<file path="config.mk">
export PLATFORM = ihp-sg13g2
export DESIGN_NAME = hsid_replay_fifo_flat
export DESIGN_NICKNAME = d
export VERILOG_FILES = /design/src/rtl/hsid_pkg.sv /design/src/rtl/hsid_replay_fifo_if.sv /design/src/rtl/hsid_fifo_mem.sv /design/src/rtl/hsid_replay_fifo.sv /design/src/flat_wrapper.sv
export SDC_FILE = /design/constraint.sdc
export NUM_CORES = 1
export LEC_CHECK = 0
export BUFFER_PORTS_ARGS = -buffer_cell sg13g2_buf_4
export CORE_MARGIN = 22
export CORE_UTILIZATION = 50
export DETAILED_ROUTE_END_ITERATION = 10
export GPL_TIMING_DRIVEN = 0
export PLACE_DENSITY = 0.68
export SETUP_SLACK_MARGIN = 0.1
export SLEW_MARGIN = 20
export SYNTH_ARGS = -nofsm -noshare
export SYNTH_HDL_FRONTEND = slang
export SYNTH_HIERARCHICAL = 1
export SYNTH_SLANG_ARGS = --single-unit
</file>
<file path="constraint.sdc">
create_clock -name clk -period 2.36 [get_ports clk]
set_clock_uncertainty 0.1 [all_clocks]
set_input_delay 0.472 -clock clk [delete_from_list [all_inputs] [get_ports clk]]
set_output_delay 0.472 -clock clk [all_outputs]
set_load 0.05 [all_outputs]
</file>
<file path="src/rtl/hsid_pkg.sv">
// ============================================================================
// Module  : hsid_pkg
// Brief   : Shared HSID FIFO constants and the replay FIFO state type.
// Revision: 1.0 - initial release
// ============================================================================
`default_nettype none

package hsid_pkg;

    localparam int HSID_WORD_WIDTH          = 16;
    localparam int HSID_FIFO_ADDR_WIDTH     = 4;
    localparam int HSID_FIFO_LOOP_CNT_WIDTH = 8;

    typedef enum logic {
        HSID_FIFO_NORMAL = 1'b0,
        HSID_FIFO_LOOP   = 1'b1
    } hsid_fifo_state_t;

endpackage

`default_nettype wire

</file>
<file path="src/rtl/hsid_replay_fifo_if.sv">
// ============================================================================
// Module  : hsid_replay_fifo_if
// Brief   : Push/pop, status and replay-control bundle of the replay FIFO.
// Revision: 1.0 - initial release
// ============================================================================
`default_nettype none

interface hsid_replay_fifo_if #(
    parameter int WORD_WIDTH      = hsid_pkg::HSID_WORD_WIDTH,
    parameter int NUM_LANES       = 2,
    parameter int FIFO_ADDR_WIDTH = hsid_pkg::HSID_FIFO_ADDR_WIDTH,
    parameter int LOOP_CNT_WIDTH  = hsid_pkg::HSID_FIFO_LOOP_CNT_WIDTH
);
    logic                              clear;
    logic                              wr_en;
    logic [NUM_LANES*WORD_WIDTH-1:0]   data_in;
    logic                              rd_en;
    logic [NUM_LANES*WORD_WIDTH-1:0]   data_out;
    logic                              data_out_valid;
    logic [FIFO_ADDR_WIDTH:0]          level;
    logic [FIFO_ADDR_WIDTH:0]          almost_full_threshold;
    logic [FIFO_ADDR_WIDTH:0]          almost_empty_threshold;
    logic                              full;
    logic                              almost_full;
    logic                              empty;
    logic                              almost_empty;
    logic                              loop_start;
    logic [LOOP_CNT_WIDTH-1:0]         loop_passes;
    logic                              loop_busy;
    logic                              loop_done;
    logic                              overflow;
    logic                              underflow;

    modport master (
        output clear, wr_en, data_in, rd_en, almost_full_threshold,
               almost_empty_threshold, loop_start, loop_passes,
        input  data_out, data_out_valid, level, full, almost_full, empty,
               almost_empty, loop_busy, loop_done, overflow, underflow
    );

    modport slave (
        input  clear, wr_en, data_in, rd_en, almost_full_threshold,
               almost_empty_threshold, loop_start, loop_passes,
        output data_out, data_out_valid, level, full, almost_full, empty,
               almost_empty, loop_busy, loop_done, overflow, underflow
    );

endinterface

`default_nettype wire

</file>
<file path="src/rtl/hsid_fifo_mem.sv">
// ============================================================================
// Module  : hsid_fifo_mem
// Brief   : Simple dual-port RAM, synchronous write, registered read, no reset.
// Revision: 1.0 - initial release
// ============================================================================
`default_nettype none

module hsid_fifo_mem #(
    parameter int DATA_WIDTH = 32,
    parameter int ADDR_WIDTH = 4
) (
    input  logic                  clk,
    input  logic                  wr_en,
    input  logic [ADDR_WIDTH-1:0] wr_addr,
    input  logic [DATA_WIDTH-1:0] wr_data,
    input  logic                  rd_en,
    input  logic [ADDR_WIDTH-1:0] rd_addr,
    output logic [DATA_WIDTH-1:0] rd_data
);
    localparam int DEPTH = 1 << ADDR_WIDTH;

    logic [DATA_WIDTH-1:0] mem_q [DEPTH];
    logic [DATA_WIDTH-1:0] rd_data_q;

    // Read-during-write to the same address returns the old word.
    always_ff @(posedge clk) begin
        if (wr_en) begin
            mem_q[wr_addr] <= wr_data;
        end
        if (rd_en) begin
            rd_data_q <= mem_q[rd_addr];
        end
    end

    assign rd_data = rd_data_q;

endmodule

`default_nettype wire

</file>
<file path="src/rtl/hsid_replay_fifo.sv">
// ============================================================================
// Module  : hsid_replay_fifo
// Brief   : Multi-lane FIFO with counted, non-consuming replay of its contents.
//           Optional sticky overflow/underflow flags: HSID_FIFO_ERR_FLAGS_EN.
// Revision: 1.0 - initial release
// ============================================================================
`default_nettype none

module hsid_replay_fifo
    import hsid_pkg::*;
#(
    parameter int WORD_WIDTH      = HSID_WORD_WIDTH,
    parameter int NUM_LANES       = 2,
    parameter int FIFO_ADDR_WIDTH = HSID_FIFO_ADDR_WIDTH,
    parameter int LOOP_CNT_WIDTH  = HSID_FIFO_LOOP_CNT_WIDTH
) (
    input  logic              clk,
    input  logic              rst_n,
    hsid_replay_fifo_if.slave bus
);
    localparam int          DW        = WORD_WIDTH * NUM_LANES;
    localparam int          AW        = FIFO_ADDR_WIDTH;
    localparam int          LCW       = LOOP_CNT_WIDTH;
    localparam logic [AW:0] DEPTH_LVL = {1'b1, {AW{1'b0}}};

    hsid_fifo_state_t state_q, state_d;
    logic [AW-1:0]    wr_ptr_q, wr_ptr_d;
    logic [AW-1:0]    rd_ptr_q, rd_ptr_d;
    logic [AW:0]      level_q, level_d;
    logic [AW:0]      loop_len_q, loop_len_d;
    logic [AW-1:0]    word_cnt_q, word_cnt_d;
    logic [LCW-1:0]   passes_q, passes_d;
    logic [LCW-1:0]   pass_cnt_q, pass_cnt_d;
    logic             loop_busy_q, loop_busy_d;
    logic             loop_done_q, loop_done_d;
    logic             dout_valid_q, dout_valid_d;
    logic             dout_seen_q, dout_seen_d;

    logic             w_loop, w_full_lvl, w_empty;
    logic             w_start_ok, w_loop_go, w_push, w_pop, w_step;
    logic             w_last_word, w_last_pass;
    logic [DW-1:0]    mem_rd_data;
    logic [AW-1:0]    mem_rd_addr;
    logic             mem_rd_en, mem_wr_en;

    always_comb begin
        w_loop      = (state_q == HSID_FIFO_LOOP);
        w_full_lvl  = (level_q == DEPTH_LVL);
        w_empty     = (level_q == '0);
        w_start_ok  = !w_loop && bus.loop_start && !w_empty;
        w_loop_go   = w_start_ok && (bus.loop_passes != '0);
        // The cycle that enters replay performs no push or pop, so the replay
        // length is exactly the occupancy seen by the requester.
        w_pop       = !w_loop && !w_loop_go && bus.rd_en && !w_empty;
        w_push      = !w_loop && !w_loop_go && bus.wr_en && (!w_full_lvl || w_pop);
        w_step      = w_loop && bus.rd_en;
        w_last_word = ({1'b0, word_cnt_q} == (loop_len_q - 1'b1));
        w_last_pass = (pass_cnt_q == (passes_q - 1'b1));
    end

    // Replay reads through an offset from rd_ptr instead of copying entries to
    // the tail; the stored order afterwards is identical and nothing is consumed.
    assign mem_rd_addr = w_loop ? (rd_ptr_q + word_cnt_q) : rd_ptr_q;
    assign mem_rd_en   = w_pop || w_step;
    assign mem_wr_en   = w_push && !bus.clear;

    always_comb begin
        state_d      = state_q;
        wr_ptr_d     = wr_ptr_q;
        rd_ptr_d     = rd_ptr_q;
        level_d      = level_q;
        loop_len_d   = loop_len_q;
        word_cnt_d   = word_cnt_q;
        passes_d     = passes_q;
        pass_cnt_d   = pass_cnt_q;
        loop_busy_d  = loop_busy_q;
        loop_done_d  = 1'b0;
        dout_valid_d = w_pop || w_step;
        dout_seen_d  = dout_seen_q || dout_valid_d;

        if (w_push) begin
            wr_ptr_d = wr_ptr_q + 1'b1;
        end
        if (w_pop) begin
            rd_ptr_d = rd_ptr_q + 1'b1;
        end
        case ({w_push, w_pop})
            2'b10:   level_d = level_q + 1'b1;
            2'b01:   level_d = level_q - 1'b1;
            default: level_d = level_q;
        endcase

        if (w_loop_go) begin
            state_d     = HSID_FIFO_LOOP;
            loop_len_d  = level_q;
            passes_d    = bus.loop_passes;
            word_cnt_d  = '0;
            pass_cnt_d  = '0;
            loop_busy_d = 1'b1;
        end else if (w_start_ok) begin
            loop_done_d = 1'b1;
        end

        if (w_step) begin
            if (w_last_word) begin
                word_cnt_d = '0;
                if (w_last_pass) begin
                    state_d     = HSID_FIFO_NORMAL;
                    pass_cnt_d  = '0;
                    loop_busy_d = 1'b0;
                    loop_done_d = 1'b1;
                end else begin
                    pass_cnt_d = pass_cnt_q + 1'b1;
                end
            end else begin
                word_cnt_d = word_cnt_q + 1'b1;
            end
        end

        if (bus.clear) begin
            state_d      = HSID_FIFO_NORMAL;
            wr_ptr_d     = '0;
            rd_ptr_d     = '0;
            level_d      = '0;
            loop_len_d   = '0;
            word_cnt_d   = '0;
            passes_d     = '0;
            pass_cnt_d   = '0;
            loop_busy_d  = 1'b0;
            loop_done_d  = 1'b0;
            dout_valid_d = 1'b0;
            dout_seen_d  = 1'b0;
        end
    end

    always_ff @(posedge clk or negedge rst_n) begin
        if (!rst_n) begin
            state_q      <= HSID_FIFO_NORMAL;
            wr_ptr_q     <= '0;
            rd_ptr_q     <= '0;
            level_q      <= '0;
            loop_len_q   <= '0;
            word_cnt_q   <= '0;
            passes_q     <= '0;
            pass_cnt_q   <= '0;
            loop_busy_q  <= 1'b0;
            loop_done_q  <= 1'b0;
            dout_valid_q <= 1'b0;
            dout_seen_q  <= 1'b0;
        end else begin
            state_q      <= state_d;
            wr_ptr_q     <= wr_ptr_d;
            rd_ptr_q     <= rd_ptr_d;
            level_q      <= level_d;
            loop_len_q   <= loop_len_d;
            word_cnt_q   <= word_cnt_d;
            passes_q     <= passes_d;
            pass_cnt_q   <= pass_cnt_d;
            loop_busy_q  <= loop_busy_d;
            loop_done_q  <= loop_done_d;
            dout_valid_q <= dout_valid_d;
            dout_seen_q  <= dout_seen_d;
        end
    end

`ifdef HSID_FIFO_ERR_FLAGS_EN
    logic overflow_q, overflow_d;
    logic underflow_q, underflow_d;

    always_comb begin
        overflow_d  = overflow_q || (bus.wr_en && (w_loop || w_full_lvl) && !w_push);
        underflow_d = underflow_q || (!w_loop && bus.rd_en && w_empty);
        if (bus.clear) begin
            overflow_d  = 1'b0;
            underflow_d = 1'b0;
        end
    end

    always_ff @(posedge clk or negedge rst_n) begin
        if (!rst_n) begin
            overflow_q  <= 1'b0;
            underflow_q <= 1'b0;
        end else begin
            overflow_q  <= overflow_d;
            underflow_q <= underflow_d;
        end
    end

    assign bus.overflow  = overflow_q;
    assign bus.underflow = underflow_q;
`else
    assign bus.overflow  = 1'b0;
    assign bus.underflow = 1'b0;
`endif

    hsid_fifo_mem #(
        .DATA_WIDTH (DW),
        .ADDR_WIDTH (AW)
    ) u_mem (
        .clk     (clk),
        .wr_en   (mem_wr_en),
        .wr_addr (wr_ptr_q),
        .wr_data (bus.data_in),
        .rd_en   (mem_rd_en),
        .rd_addr (mem_rd_addr),
        .rd_data (mem_rd_data)
    );

    // RAM output is unreset, so hide it until a read has landed since reset/clear.
    assign bus.data_out       = dout_seen_q ? mem_rd_data : '0;
    assign bus.data_out_valid = dout_valid_q;
    assign bus.level          = level_q;
    assign bus.full           = w_loop || w_full_lvl;
    assign bus.empty          = w_empty;
    assign bus.almost_full    = (level_q >= bus.almost_full_threshold);
    assign bus.almost_empty   = (level_q <= bus.almost_empty_threshold);
    assign bus.loop_busy      = loop_busy_q;
    assign bus.loop_done      = loop_done_q;

endmodule

`default_nettype wire

</file>
<file path="src/flat_wrapper.sv">
// flat-port wrapper written by rule: the top's interface ports become plain ports
module hsid_replay_fifo_flat import hsid_pkg::*;
#(
    parameter int WORD_WIDTH      = HSID_WORD_WIDTH,
    parameter int NUM_LANES       = 2,
    parameter int FIFO_ADDR_WIDTH = HSID_FIFO_ADDR_WIDTH,
    parameter int LOOP_CNT_WIDTH  = HSID_FIFO_LOOP_CNT_WIDTH
)
  (clk, rst_n, bus_clear, bus_wr_en, bus_data_in, bus_rd_en, bus_almost_full_threshold, bus_almost_empty_threshold, bus_loop_start, bus_loop_passes, bus_data_out, bus_data_out_valid, bus_level, bus_full, bus_almost_full, bus_empty, bus_almost_empty, bus_loop_busy, bus_loop_done, bus_overflow, bus_underflow);
  hsid_replay_fifo_if #(.WORD_WIDTH(WORD_WIDTH), .NUM_LANES(NUM_LANES), .FIFO_ADDR_WIDTH(FIFO_ADDR_WIDTH), .LOOP_CNT_WIDTH(LOOP_CNT_WIDTH)) bus_i ();
  input  logic clk;
  input  logic rst_n;
  input wire logic [$bits(bus_i.clear)-1:0] bus_clear;
  input wire logic [$bits(bus_i.wr_en)-1:0] bus_wr_en;
  input wire logic [$bits(bus_i.data_in)-1:0] bus_data_in;
  input wire logic [$bits(bus_i.rd_en)-1:0] bus_rd_en;
  input wire logic [$bits(bus_i.almost_full_threshold)-1:0] bus_almost_full_threshold;
  input wire logic [$bits(bus_i.almost_empty_threshold)-1:0] bus_almost_empty_threshold;
  input wire logic [$bits(bus_i.loop_start)-1:0] bus_loop_start;
  input wire logic [$bits(bus_i.loop_passes)-1:0] bus_loop_passes;
  output wire logic [$bits(bus_i.data_out)-1:0] bus_data_out;
  output wire logic [$bits(bus_i.data_out_valid)-1:0] bus_data_out_valid;
  output wire logic [$bits(bus_i.level)-1:0] bus_level;
  output wire logic [$bits(bus_i.full)-1:0] bus_full;
  output wire logic [$bits(bus_i.almost_full)-1:0] bus_almost_full;
  output wire logic [$bits(bus_i.empty)-1:0] bus_empty;
  output wire logic [$bits(bus_i.almost_empty)-1:0] bus_almost_empty;
  output wire logic [$bits(bus_i.loop_busy)-1:0] bus_loop_busy;
  output wire logic [$bits(bus_i.loop_done)-1:0] bus_loop_done;
  output wire logic [$bits(bus_i.overflow)-1:0] bus_overflow;
  output wire logic [$bits(bus_i.underflow)-1:0] bus_underflow;
  assign bus_i.clear = bus_clear;
  assign bus_i.wr_en = bus_wr_en;
  assign bus_i.data_in = bus_data_in;
  assign bus_i.rd_en = bus_rd_en;
  assign bus_i.almost_full_threshold = bus_almost_full_threshold;
  assign bus_i.almost_empty_threshold = bus_almost_empty_threshold;
  assign bus_i.loop_start = bus_loop_start;
  assign bus_i.loop_passes = bus_loop_passes;
  assign bus_data_out = bus_i.data_out;
  assign bus_data_out_valid = bus_i.data_out_valid;
  assign bus_level = bus_i.level;
  assign bus_full = bus_i.full;
  assign bus_almost_full = bus_i.almost_full;
  assign bus_empty = bus_i.empty;
  assign bus_almost_empty = bus_i.almost_empty;
  assign bus_loop_busy = bus_i.loop_busy;
  assign bus_loop_done = bus_i.loop_done;
  assign bus_overflow = bus_i.overflow;
  assign bus_underflow = bus_i.underflow;
  hsid_replay_fifo #(.WORD_WIDTH(WORD_WIDTH), .NUM_LANES(NUM_LANES), .FIFO_ADDR_WIDTH(FIFO_ADDR_WIDTH), .LOOP_CNT_WIDTH(LOOP_CNT_WIDTH)) u_core (.clk(clk), .rst_n(rst_n), .bus(bus_i));
endmodule
</file>
==> out/qor.yml, run 1 <==
grt_pass1_vias: 20880
nWellTaps: 0
rsz0062_at_grt: "yes"
r2r_slack_ns: 0.14
tightest_slew_ns: 0.3568
required_ns: 2.48
critical_path.startpoint: "u_core/word_cnt_q[0]$_DFFE_PN0P_"
ir_worst_vdd_mv: 11.39
pwr_density_cell_mw_per_mm2: 437.1
crit_end: "u_core/u_mem/rd_data[10]$_DFFE_PP_"
wl_per_cell_um: 41.21
hold_buffers: 0
io_buffer_count: 67
grt_usage: 0.1235
worstRegToRegCells: 15
grt_antenna_before_repair: 0
wirelength_metal2_um: 66490
yosysTopAreaCellShare: 0.5379
first_pass_iters: 4
fin_cells: 3212
synthSimpleGateAreaFrac: 0.09754
syn-cell-area_sq_mm: 0.05346
crit_chain: "buf_2, buf_8, a21oi_2, o21ai_1, buf_1, o21ai_1, and3_1, o21ai_1, xnor2_1, buf_8, buf_16, buf_16, mux4_1, mux4_1, mux2_1"
fill_cells: 4933
synthMuxAreaShare: 0.2264
dp.cells: 3078
cts.sinks: 587
die_x_um: 371
synth_seq_cells: 587
holdWs_ns: 0.2129
via_per_inst: 6.358
reg2reg_from: "u_core/word_cnt_q[0]$_DFFE_PN0P_"
antennaDiodeCount: 0
drt-initial-drc-count: 1240
area_growth_syn_to_layout_pct: 24.66
synth-main-ff-cell: "dfrbpq_1"
period_minus_slack_ns: 2.220
violations: "max-fanout violations"
synth_top_area_cell: "dfrbpq_1"
synth_most_common_cell: "dfrbpq_1"
gr-total-overflow: 0
critical_path_depth: 15
initial_utilization: 0.5031
finalCoreUtilization: 0.6272
endpoint_kind: "register"
clock_latency_ns: 0.34
cp_num_buf_inv: 6
crit_path_start_kind: "register"
crit_fanout: 5
clk_pin_slew_worst_paths_ns: 0.03
hold_viol: 0
fmax_mhz: 450.5
final_antenna_net_count: 0
min_period_over_period: 0.9405
critPathKind: "reg2reg"
crit_path_frequent_cell: "o21ai_1"
vias: 20420
synthCells: 2289
rows: 86
cts.path.max_buffers: 3
gp_congestion: 0.4680
synth_comb_area_leader: "multiplexers"
io_pins: 102
hpwl_um: 101800
ys_types: 42
fin_nets: 3263
r2r_end: "u_core/u_mem/rd_data[10]$_DFFE_PP_"
grt_pass1_wl_um: 184500
synth_compound_area_frac: 0.04618
cts_root_buf: "buf_16"
fin_tns_setup_ns: 0
setup_viol: 0
metal4_length_um: 7110
drv_cap: 0
path_delay_family: "multiplexers"
dr_wl_metal3_um: 58360
drc_errors: 0
grt_max_degree: 17
cts_made_buffers: 91
leakage_nw: 3062
status: "complete, but fails checks"
htreeDepth: 4
arrival_ns: 2.34
synthTopCellsByArea: "dfrbpq_1, mux2_1, mux2_2"
cts_tree: "built"
synth_xor_area_frac: 0.008688
ys_warn_count: 5
max_stage_delay_ns: 0.30
yosysSeqAreaShare: 0.5379
drv_fanout: 1
synthTopCellsByCount: "dfrbpq_1, mux2_1, nand2b_1"
avgSynthCellArea_sq_um: 23.36
routed_wl_um: 132400
crit_path_top_delay_cell: "mux4_1"
slew_headroom: 0.8577
die_h_um: 371
die_area_sq_mm: 0.1376
drive_gt1_frac: 0.2052
core_sq_mm: 0.1063
drv_slew: 0
hold_class: "reg2reg"
==> cells in the final DEF, fill, tap and decap left out, types with 5 or more instances in the layout <==
cell type    n
nand2_1     71
buf_2       43
or2_1        5
mux2_1     370
or3_1        5
buf_4      128
mux2_2     169
a22oi_1     61
nand4_1     32
nor3_1      12
and2_1      44
dfrbpq_1   583
nor2_1      27
xor2_1      16
nand3_1     92
mux4_1      53
tiehi      544
buf_8      132
buf_1      163
nor2b_1     15
xnor2_1     16
buf_16     154
a21oi_1     45
nand2b_1   197
inv_1       16
nand3b_1    24
nor2_2       9
and3_1       6
o21ai_1    141
==> repair_timing <==
| item | 4_1_cts | 5_1_grt |
|---|---|---|
| hold endpoints to repair | 0 | 0 |
| gates resized for setup | 200 | 155 |
| pin swaps | 11 | 29 |
| setup buffers | 12 | 24 |
| setup endpoints to repair | 544 | 440 |
==> flip-flops by register name, summed over array words and instances, names as in the netlist <==
signal	flops
u_core/loop_len_q	5
u_core/state_q	1
u_core/wr_ptr_q	4
u_core/u_mem/rd_data	32
u_core/bus.level	5
u_core/rd_ptr_q	4
u_core/bus.loop_busy	1
u_core/word_cnt_q	4
u_core/passes_q	8
u_core/dout_seen_q	1
u_core/u_mem/mem_q	512
u_core/bus.data_out_valid	1
u_core/bus.loop_done	1
u_core/pass_cnt_q	8
==> area by class of cell <==
type | instances | area, sq um | share of cell area
sequential | 587 | 28760 | 0.4316
multi-input combinational | 1443 | 20310 | 0.3047
tie | 546 | 3963 | 0.05945
buffer | 241 | 4650 | 0.06977
timing repair buffer | 281 | 4434 | 0.06653
inverter | 16 | 87.09 | 0.001307
clock buffer | 98 | 4445 | 0.06670
==> worst min-delay path by stage <==
stage	start	end	slack [ns]	cells past startpoint
after floorplan	u_core/passes_q[7]$_DFFE_PN0P_	u_core/passes_q[7]$_DFFE_PN0P_	0.19	2
after global placement	u_core/loop_len_q[3]$_DFFE_PN0P_	u_core/loop_len_q[3]$_DFFE_PN0P_	0.20	2
after detailed placement	u_core/u_mem/mem_q[12][26]$_DFFE_PP_	u_core/u_mem/mem_q[12][26]$_DFFE_PP_	0.21	1
after CTS	bus_loop_passes[3]	u_core/passes_q[3]$_DFFE_PN0P_	0.17	3
after global routing	bus_loop_passes[3]	u_core/passes_q[3]$_DFFE_PN0P_	0.18	3
final	u_core/u_mem/mem_q[15][14]$_DFFE_PP_	u_core/u_mem/mem_q[15][14]$_DFFE_PP_	0.21	1
==> kinds of logic (layout without fill, tap and decap cells) <==
logic type | Yosys count | count (layout)
muxes | 592 | 592
and+or+nand+nor | 563 | 563
other | 2 | 546
xor gates and xnor gates | 32 | 32
AOI/OAI and AO/OA | 256 | 256
buffers and inverters | 257 | 636
DFF | 587 | 587
==> through the flow <==
stage / power [mW] / instance area [sq um] / setup WS (ns)
after floorplan: 18.54 / 57410 / 0.1309
after global placement: 19.53 / 58390 / -0.5448
after detailed placement: 19.82 / 59680 / -1.076
after CTS: 28.93 / 65030 / 0.06589
after global routing: 29.87 / 66650 / -0.003957
final: 29.13 / 66650 / 0.1405
==> report_power, final <==
part           switching [mW]  internal, mW
Combinational            1.95          2.21
Clock                    3.08          6.03
Sequential              0.513          15.3
Total                    5.55          23.6
==> metal layers <==
layer | global-route usage | share of wire
Metal5 | 0.0002716 | 0.0030
Metal2 | 0.2973 | 0.50
Metal3 | 0.1996 | 0.44
Metal4 | 0.007258 | 0.054
Power figures use the tool's default switching activity.
==> run 2, diff against run 1 <==
CORE_UTILIZATION = 61   (was 50)
PLACE_DENSITY = 0.81   (was 0.68)
==> out/qor.yml, run 2 (synthesis results as in run 1) <==
gp_congestion: 0.4963  # +6.0%
routed_wl_um: 132700  # +0.25%
die_x_um: 340.1  # -8.3%
layout_commonest_cell: "dfrbpq_1"
gr-total-overflow: 0  # unchanged
holdWs_ns: 0.2132  # +0.0002950 ns
endpoint_kind: "register"
hpwl_um: 100100  # -1.7%
multi_input_area_sq_mm: 0.02032  # about the same
swShare: 0.1918  # +0.001488
grt_max_degree: 17  # unchanged
status: "complete, but fails checks"
drive_gt1_frac: 0.2038  # -0.001372
die_area_sq_mm: 0.1156  # -16%
drv_slew: 0  # unchanged
pwr_density_cell_mw_per_mm2: 440.6  # +0.81%
hold_viol: 0  # unchanged
drt-initial-drc-count: 1698  # +37%
cts.path.max_buffers: 3  # unchanged
hold_buffers: 0  # unchanged
drv_cap: 0  # unchanged
cts_made_buffers: 91  # unchanged
critPathKind: "reg2reg"
first_pass_iters: 5  # +1
rows: 78  # -9.3%
violations: "max-fanout violations"
rsz0062_at_grt: "yes"
period_minus_slack_ns: 2.258  # +0.03804 ns
via_per_inst: 6.576  # +3.4%
drv_fanout: 1  # unchanged
grt_usage: 0.1456  # +0.02209
crit_fanout: 8  # +3
die_h_um: 340.1  # -8.3%
total_power_mw: 29.15  # about the same
largest_reg_flops: 512  # unchanged
setup_viol: 0  # unchanged
final_antenna_net_count: 0  # unchanged
leakage_nw: 1951  # -36%
htreeDepth: 4  # unchanged
fin_nets: 3265  # +0.061%
io_pins: 102  # unchanged
crit_path_start_kind: "register"
grt_pass1_wl_um: 184700  # about the same
drc_errors: 0  # unchanged
initial_utilization: 0.6133  # +0.1101
seq_area_sq_mm: 0.02876  # about the same
p_clk_frac: 0.312  # about the same
vias: 21140  # +3.5%
nWellTaps: 0  # unchanged
layout_common_cells: "dfrbpq_1, tiehi, mux2_1, nand2b_1, buf_1"
min_delay_path_depth: 1  # unchanged
required_ns: 2.48  # about the same
core_sq_mm: 0.08718  # -18%
slew_headroom: 0.8542  # -0.003547
worstRegToRegCells: 14  # -1
max_flop_register: "u_core/u_mem/mem_q"
cts_tree: "built"
cts.sinks: 587  # unchanged
grt_pass1_vias: 20930  # +0.28%
comb_power_share: 0.142  # about the same
antennaDiodeCount: 0  # unchanged
hold_class: "reg2reg"
tightest_slew_ns: 0.3657  # +0.008893 ns
p_switching_mw: 5.592  # +0.84%
fmax_mhz: 443.0  # -1.7%
crit_chain: "buf_2, buf_8, a21oi_2, o21ai_1, nand2_1, and3_1, o21ai_1, xnor2_1, buf_8, buf_16, buf_16, mux4_1, mux4_1, mux2_1"
ir_worst_vdd_mv: 10.77  # -5.4%
clock_latency_ns: 0.34  # about the same
fill_cells: 3159  # -36%
crit_path_top_delay_cell: "mux4_1"
p_int_mw: 23.55  # -0.13%
io_buffer_count: 67  # unchanged
clk_pin_slew_worst_paths_ns: 0.02  # about the same
wl_per_cell_um: 41.29  # +0.19%
max_stage_delay_ns: 0.31  # about the same
arrival_ns: 2.37  # +0.03 ns
cts_root_buf: "buf_16"
min_period_over_period: 0.9566  # +0.01612
p_seq_frac: 0.545  # about the same
area_growth_syn_to_layout_pct: 23.72
grt_antenna_before_repair: 0  # unchanged
-- run 2: changes by cell type in the layout (fill, tap and decap cells not counted), sizes merged --
cell | previous run | this run
buf | 620 | 622
-- run 2: stage by stage --
step	setup WS, ns	instances	instance area, sq um	TNS [ns]	utilization
2_1_floorplan	0.1309	2833	57410	0	-
3_3_place_gp	-0.5087	2900	58390	-165.85	0.6697
3_5_place_dp	-1.131	3079	59680	-345.75	0.6846
4_1_cts	0.04666	3186	64840	0	0.7438
5_1_grt	0.04403	3214	66150	0	0.7588
6_report	0.1024	3214	66150	0	0.7588
-- run 2: power by group through the flow --
| stage | logic, mW | clock network [mW] | registers, mW |
|---|---|---|---|
| 2_1_floorplan | 2.76 | 0 | 15.8 |
| 3_3_place_gp | 3.57 | 0 | 15.9 |
| 4_1_cts | 3.93 | 9.05 | 15.9 |
| 5_1_grt | 4.41 | 9.41 | 16.0 |
| 6_report | 4.15 | 9.10 | 15.9 |
| 3_5_place_dp | 3.84 | 0 | 16.0 |
-- run 2: worst paths after layout --
| check | from | end | slack, ns |
|---|---|---|---|
| worst max register to register | u_core/word_cnt_q[0]$_DFFE_PN0P_ | u_core/u_mem/rd_data[10]$_DFFE_PP_ | 0.10 |
| worst min register to register | u_core/u_mem/mem_q[15][17]$_DFFE_PP_ | u_core/u_mem/mem_q[15][17]$_DFFE_PP_ | 0.21 |
| max in group asynchronous | rst_n | u_core/pass_cnt_q[0]$_DFF_PN0_ | 1.33 |
| worst min-delay path | u_core/u_mem/mem_q[15][17]$_DFFE_PP_ | u_core/u_mem/mem_q[15][17]$_DFFE_PP_ | 0.21 |
| min in group asynchronous | rst_n | u_core/word_cnt_q[3]$_DFFE_PN0P_ | 0.52 |
| worst max-delay path | u_core/word_cnt_q[0]$_DFFE_PN0P_ | u_core/u_mem/rd_data[10]$_DFFE_PP_ | 0.10 |
-- run 2: layout make-up --
| type | instances | area share |
|---|---|---|
| flip-flops and latches | 587 | 0.4348 |
| multi-input cells | 1443 | 0.3073 |
| plain buffers | 241 | 0.06786 |
| clock buffers | 98 | 0.06720 |
| repair buffers | 283 | 0.06161 |
| tie cells | 546 | 0.05990 |
| inverters | 16 | 0.001371 |
-- run 2: worst max-delay path, delay by kind of cell (launching register included) --
kind,cells,cell delay (ns)
AND/OR/NAND/NOR,2,0.24
buffers and inverters,5,0.47
flip-flops,1,0.17
AO/OA/AOI/OAI,3,0.33
multiplexers,3,0.70
XOR/XNOR,1,0.14
-- run 2: metal layers --
layer,GRT usage,vias to the layer above,wire [um]
Metal1,-,9918,-
Metal2,0.3504,10120,65100
Metal3,0.2265,1052,56540
Metal4,0.01888,48,10510
Metal5,0.0009693,-,535
-- run 2: repair_timing --
action,4_1_cts,5_1_grt
setup endpoints to repair,544,434
setup buffers,9,28
gates cloned,0,0
gates resized for setup,183,136
pin swaps,12,25
==> run 3, diff against run 2 <==
ABC_AREA = 1   (was default)
CORE_UTILIZATION = 62   (was 61)
PLACE_DENSITY = 0.82   (was 0.81)
==> out/qor.yml, run 3 <==
die_x_um: 349.6  # +2.8%
avgSynthCellArea_sq_um: 15.87  # -32%
grt_antenna_before_repair: 0  # unchanged
crit_fanout: 8  # unchanged
cts_made_buffers: 91  # unchanged
drv_fanout: 1  # unchanged
dr_wl_metal3_um: 74280  # +31%
drt-initial-drc-count: 2970  # +75%
rsz0062_at_grt: "yes"
synth_top_area_cell: "dfrbpq_1"
via_per_inst: 6.318  # -3.9%
layout_commonest_cell: "nand2_1"
area_growth_syn_to_layout_pct: 23.45
synth_most_common_cell: "nand2_1"
critPathKind: "reg2reg"
grt_usage: 0.1799  # +0.03423
period_minus_slack_ns: 2.338  # +0.08063 ns
routed_wl_um: 173500  # +31%
grtUsagemetal2: 0.4008  # +0.05039
vias: 29660  # +40%
slew_headroom: 0.8446  # -0.009553
cts.path.max_buffers: 3  # unchanged
wl_per_cell_um: 36.95  # -11%
tightest_slew_ns: 0.3896  # +0.02395 ns
die_area_sq_mm: 0.1223  # +5.7%
fill_cells: 3704  # +17%
drv_cap: 0  # unchanged
nWellTaps: 0  # unchanged
htreeDepth: 4  # unchanged
cts.sinks: 587  # unchanged
hold_class: "reg2reg"
layout_common_cells: "nand2_1, dfrbpq_1, tiehi, o21ai_1, nand3_1"
hold_viol: 0  # unchanged
fin_nets: 4746  # +45%
leakage_nw: 1912  # -2.0%
synth_seq_cells: 587  # unchanged
p_switching_mw: 11.34  # +100%
drc_errors: 0  # unchanged
clk_pin_slew_worst_paths_ns: 0.02  # about the same
ys_warn_count: 5  # unchanged
grt_pass1_vias: 27440  # +31%
violations: "max-fanout violations"
fin_ws_ns: 0.02179  # -0.08063 ns
holdWs_ns: 0.1865  # -0.02664 ns
fin_cells: 4695  # +46%
pwr_density_cell_mw_per_mm2: 525.0  # +19%
seq_area_sq_mm: 0.02877  # about the same
dp.cells: 4550  # +48%
syn-cell-area_sq_mm: 0.05792  # +8.3%
endpoint_kind: "register"
synth-main-ff-cell: "dfrbpq_1"
arrival_ns: 2.45  # +0.08 ns
grt_pass1_wl_um: 237100  # +28%
io_pins: 102  # unchanged
fmax_mhz: 427.7  # -3.4%
grt_use_metal4: 0.04315  # +0.02427
cts_root_buf: "buf_16"
hpwl_um: 135700  # +35%
p_clk_frac: 0.244  # -0.068
dp_slack_ns: -1.191  # -0.05959 ns
metal4_length_um: 24830  # +140%
yosysSeqAreaShare: 0.4965  # -0.04139
setup_viol: 0  # unchanged
required_ns: 2.48  # about the same
drv_slew: 0  # unchanged
p_int_mw: 26.20  # +11%
crit_path_start_kind: "register"
swShare: 0.3020  # +0.1101
p_seq_frac: 0.416  # -0.129
antennaDiodeCount: 0  # unchanged
ys_types: 35  # -17%
die_h_um: 349.6  # +2.8%
grt_util_metal3: 0.2861  # +0.05963
total_power_mw: 37.54  # +29%
rows: 80  # +2.6%
ir_worst_vdd_mv: 13.96  # +30%
max_flop_register: "u_core/u_mem/mem_q"
min_period_over_period: 0.9908  # +0.03416
clock_latency_ns: 0.34  # about the same
first_pass_iters: 6  # +1
synthTopCellsByCount: "nand2_1, dfrbpq_1, o21ai_1"
io_buffer_count: 89  # +33%
synthTopCellsByArea: "dfrbpq_1, nand2_1, o21ai_1"
drive_gt1_frac: 0.1627  # -0.04107
gr-total-overflow: 0  # unchanged
wirelength_metal2_um: 71580  # +9.9%
grt_max_degree: 17  # unchanged
busiest_layer: "Metal2"
multi_input_area_sq_mm: 0.02078  # +2.2%
gp_congestion: 0.5085  # +2.5%
yosysTopAreaCellShare: 0.4965  # -0.04139
core_sq_mm: 0.09232  # +5.9%
hold_buffers: 0  # unchanged
status: "complete, but fails checks"
initial_utilization: 0.6274  # +0.01412
synthCells: 3649  # +59%
largest_reg_flops: 512  # unchanged
comb_power_share: 0.340  # +0.198
cts_tree: "built"
final_antenna_net_count: 0  # unchanged
finalCoreUtilization: 0.7745  # +0.01575
## run 3: cell count changes in the layout (fill, tap and decap cells not counted), sizes merged, moves of 111 or more
cell	before	now
nand2	75	1232
o21ai	141	513
mux2	539	0
inv	16	293
nand2b	200	89
nand3	92	309
buf	622	782
## run 3: power groups by stage
stage	clock network (mW)	registers (mW)	logic, mW
final	9.17	15.6	12.7
after global routing	9.43	15.7	13.3
after CTS	9.08	15.6	11.9
after detailed placement	0	15.7	11.3
after global placement	0	15.7	10.2
after floorplan	0	15.6	6.88
## run 3: layout make-up
class | instances | area share
clock buffer | 98 | 0.06217
inverter | 293 | 0.02329
buffer | 280 | 0.09551
tie | 546 | 0.05542
timing repair buffer | 404 | 0.07059
sequential | 587 | 0.4024
multi-input combinational | 2487 | 0.2906
## run 3: logic make-up after synthesis
| logic type | Yosys count | synth area share |
|---|---|---|
| compound gates | 651 | 0.1034 |
| xor+xnor | 18 | 0.004511 |
| buf+inv | 573 | 0.1461 |
| flops | 587 | 0.4965 |
| other cells | 2 | 0.0002506 |
| simple gates | 1818 | 0.2493 |
## run 3: final timing paths
path | startpoint | endpoint | slack (ns) | depth (start not counted)
setup / recovery | u_core/rd_ptr_q[1]$_DFFE_PN0P_ | u_core/u_mem/rd_data[20]$_DFFE_PP_ | 0.02 | 19
hold / removal | u_core/u_mem/mem_q[7][14]$_DFFE_PP_ | u_core/u_mem/mem_q[7][14]$_DFFE_PP_ | 0.19 | 2
setup reg to reg | u_core/rd_ptr_q[1]$_DFFE_PN0P_ | u_core/u_mem/rd_data[20]$_DFFE_PP_ | 0.02 | 19
hold reg to reg | u_core/u_mem/mem_q[7][14]$_DFFE_PP_ | u_core/u_mem/mem_q[7][14]$_DFFE_PP_ | 0.19 | 2
max in group asynchronous | rst_n | u_core/bus.loop_done$_DFF_PN0_ | 1.25 | 4
min in group asynchronous | rst_n | u_core/bus.level[0]$_DFFE_PN0P_ | 0.49 | 2
## run 3: routing by layer
layer / part of all wire / vias up
Metal1: - / 13650
Metal2: 0.41 / 13590
Metal3: 0.43 / 2258
Metal4: 0.14 / 174
Metal5: 0.016 / -
## run 3: repair_timing
action                                  4_1_cts  5_1_grt
resized for setup                           201      153
endpoints found under the setup margin      544      474
setup buffers                                21       26
hold endpoints to repair                      0        0
pin swaps                                    36       53
## run 3: critical path, stage by stage, from the launching register on
cell and delay (ns):
dfrbpq_2 0.19, xor2_1 0.12, inv_1 0.07, nor3_2 0.11
a21oi_2 0.06, xnor2_1 0.12, a21oi_2 0.12, buf_16 0.11
buf_16 0.08, buf_16 0.09, buf_16 0.09, buf_16 0.08
buf_16 0.08, buf_16 0.08, nand2_1 0.04, nand3_1 0.14
nand3_1 0.10, nand3_1 0.26, nand3_1 0.12, nand2_1 0.07
## run 3: through the flow
step,setup TNS (ns),area (sq um)
6_report,0,71500
5_1_grt,-0.2590,71500
4_1_cts,0,70490
3_5_place_dp,-337.76,65100
3_3_place_gp,-4.475,63160
2_1_floorplan,0,61870
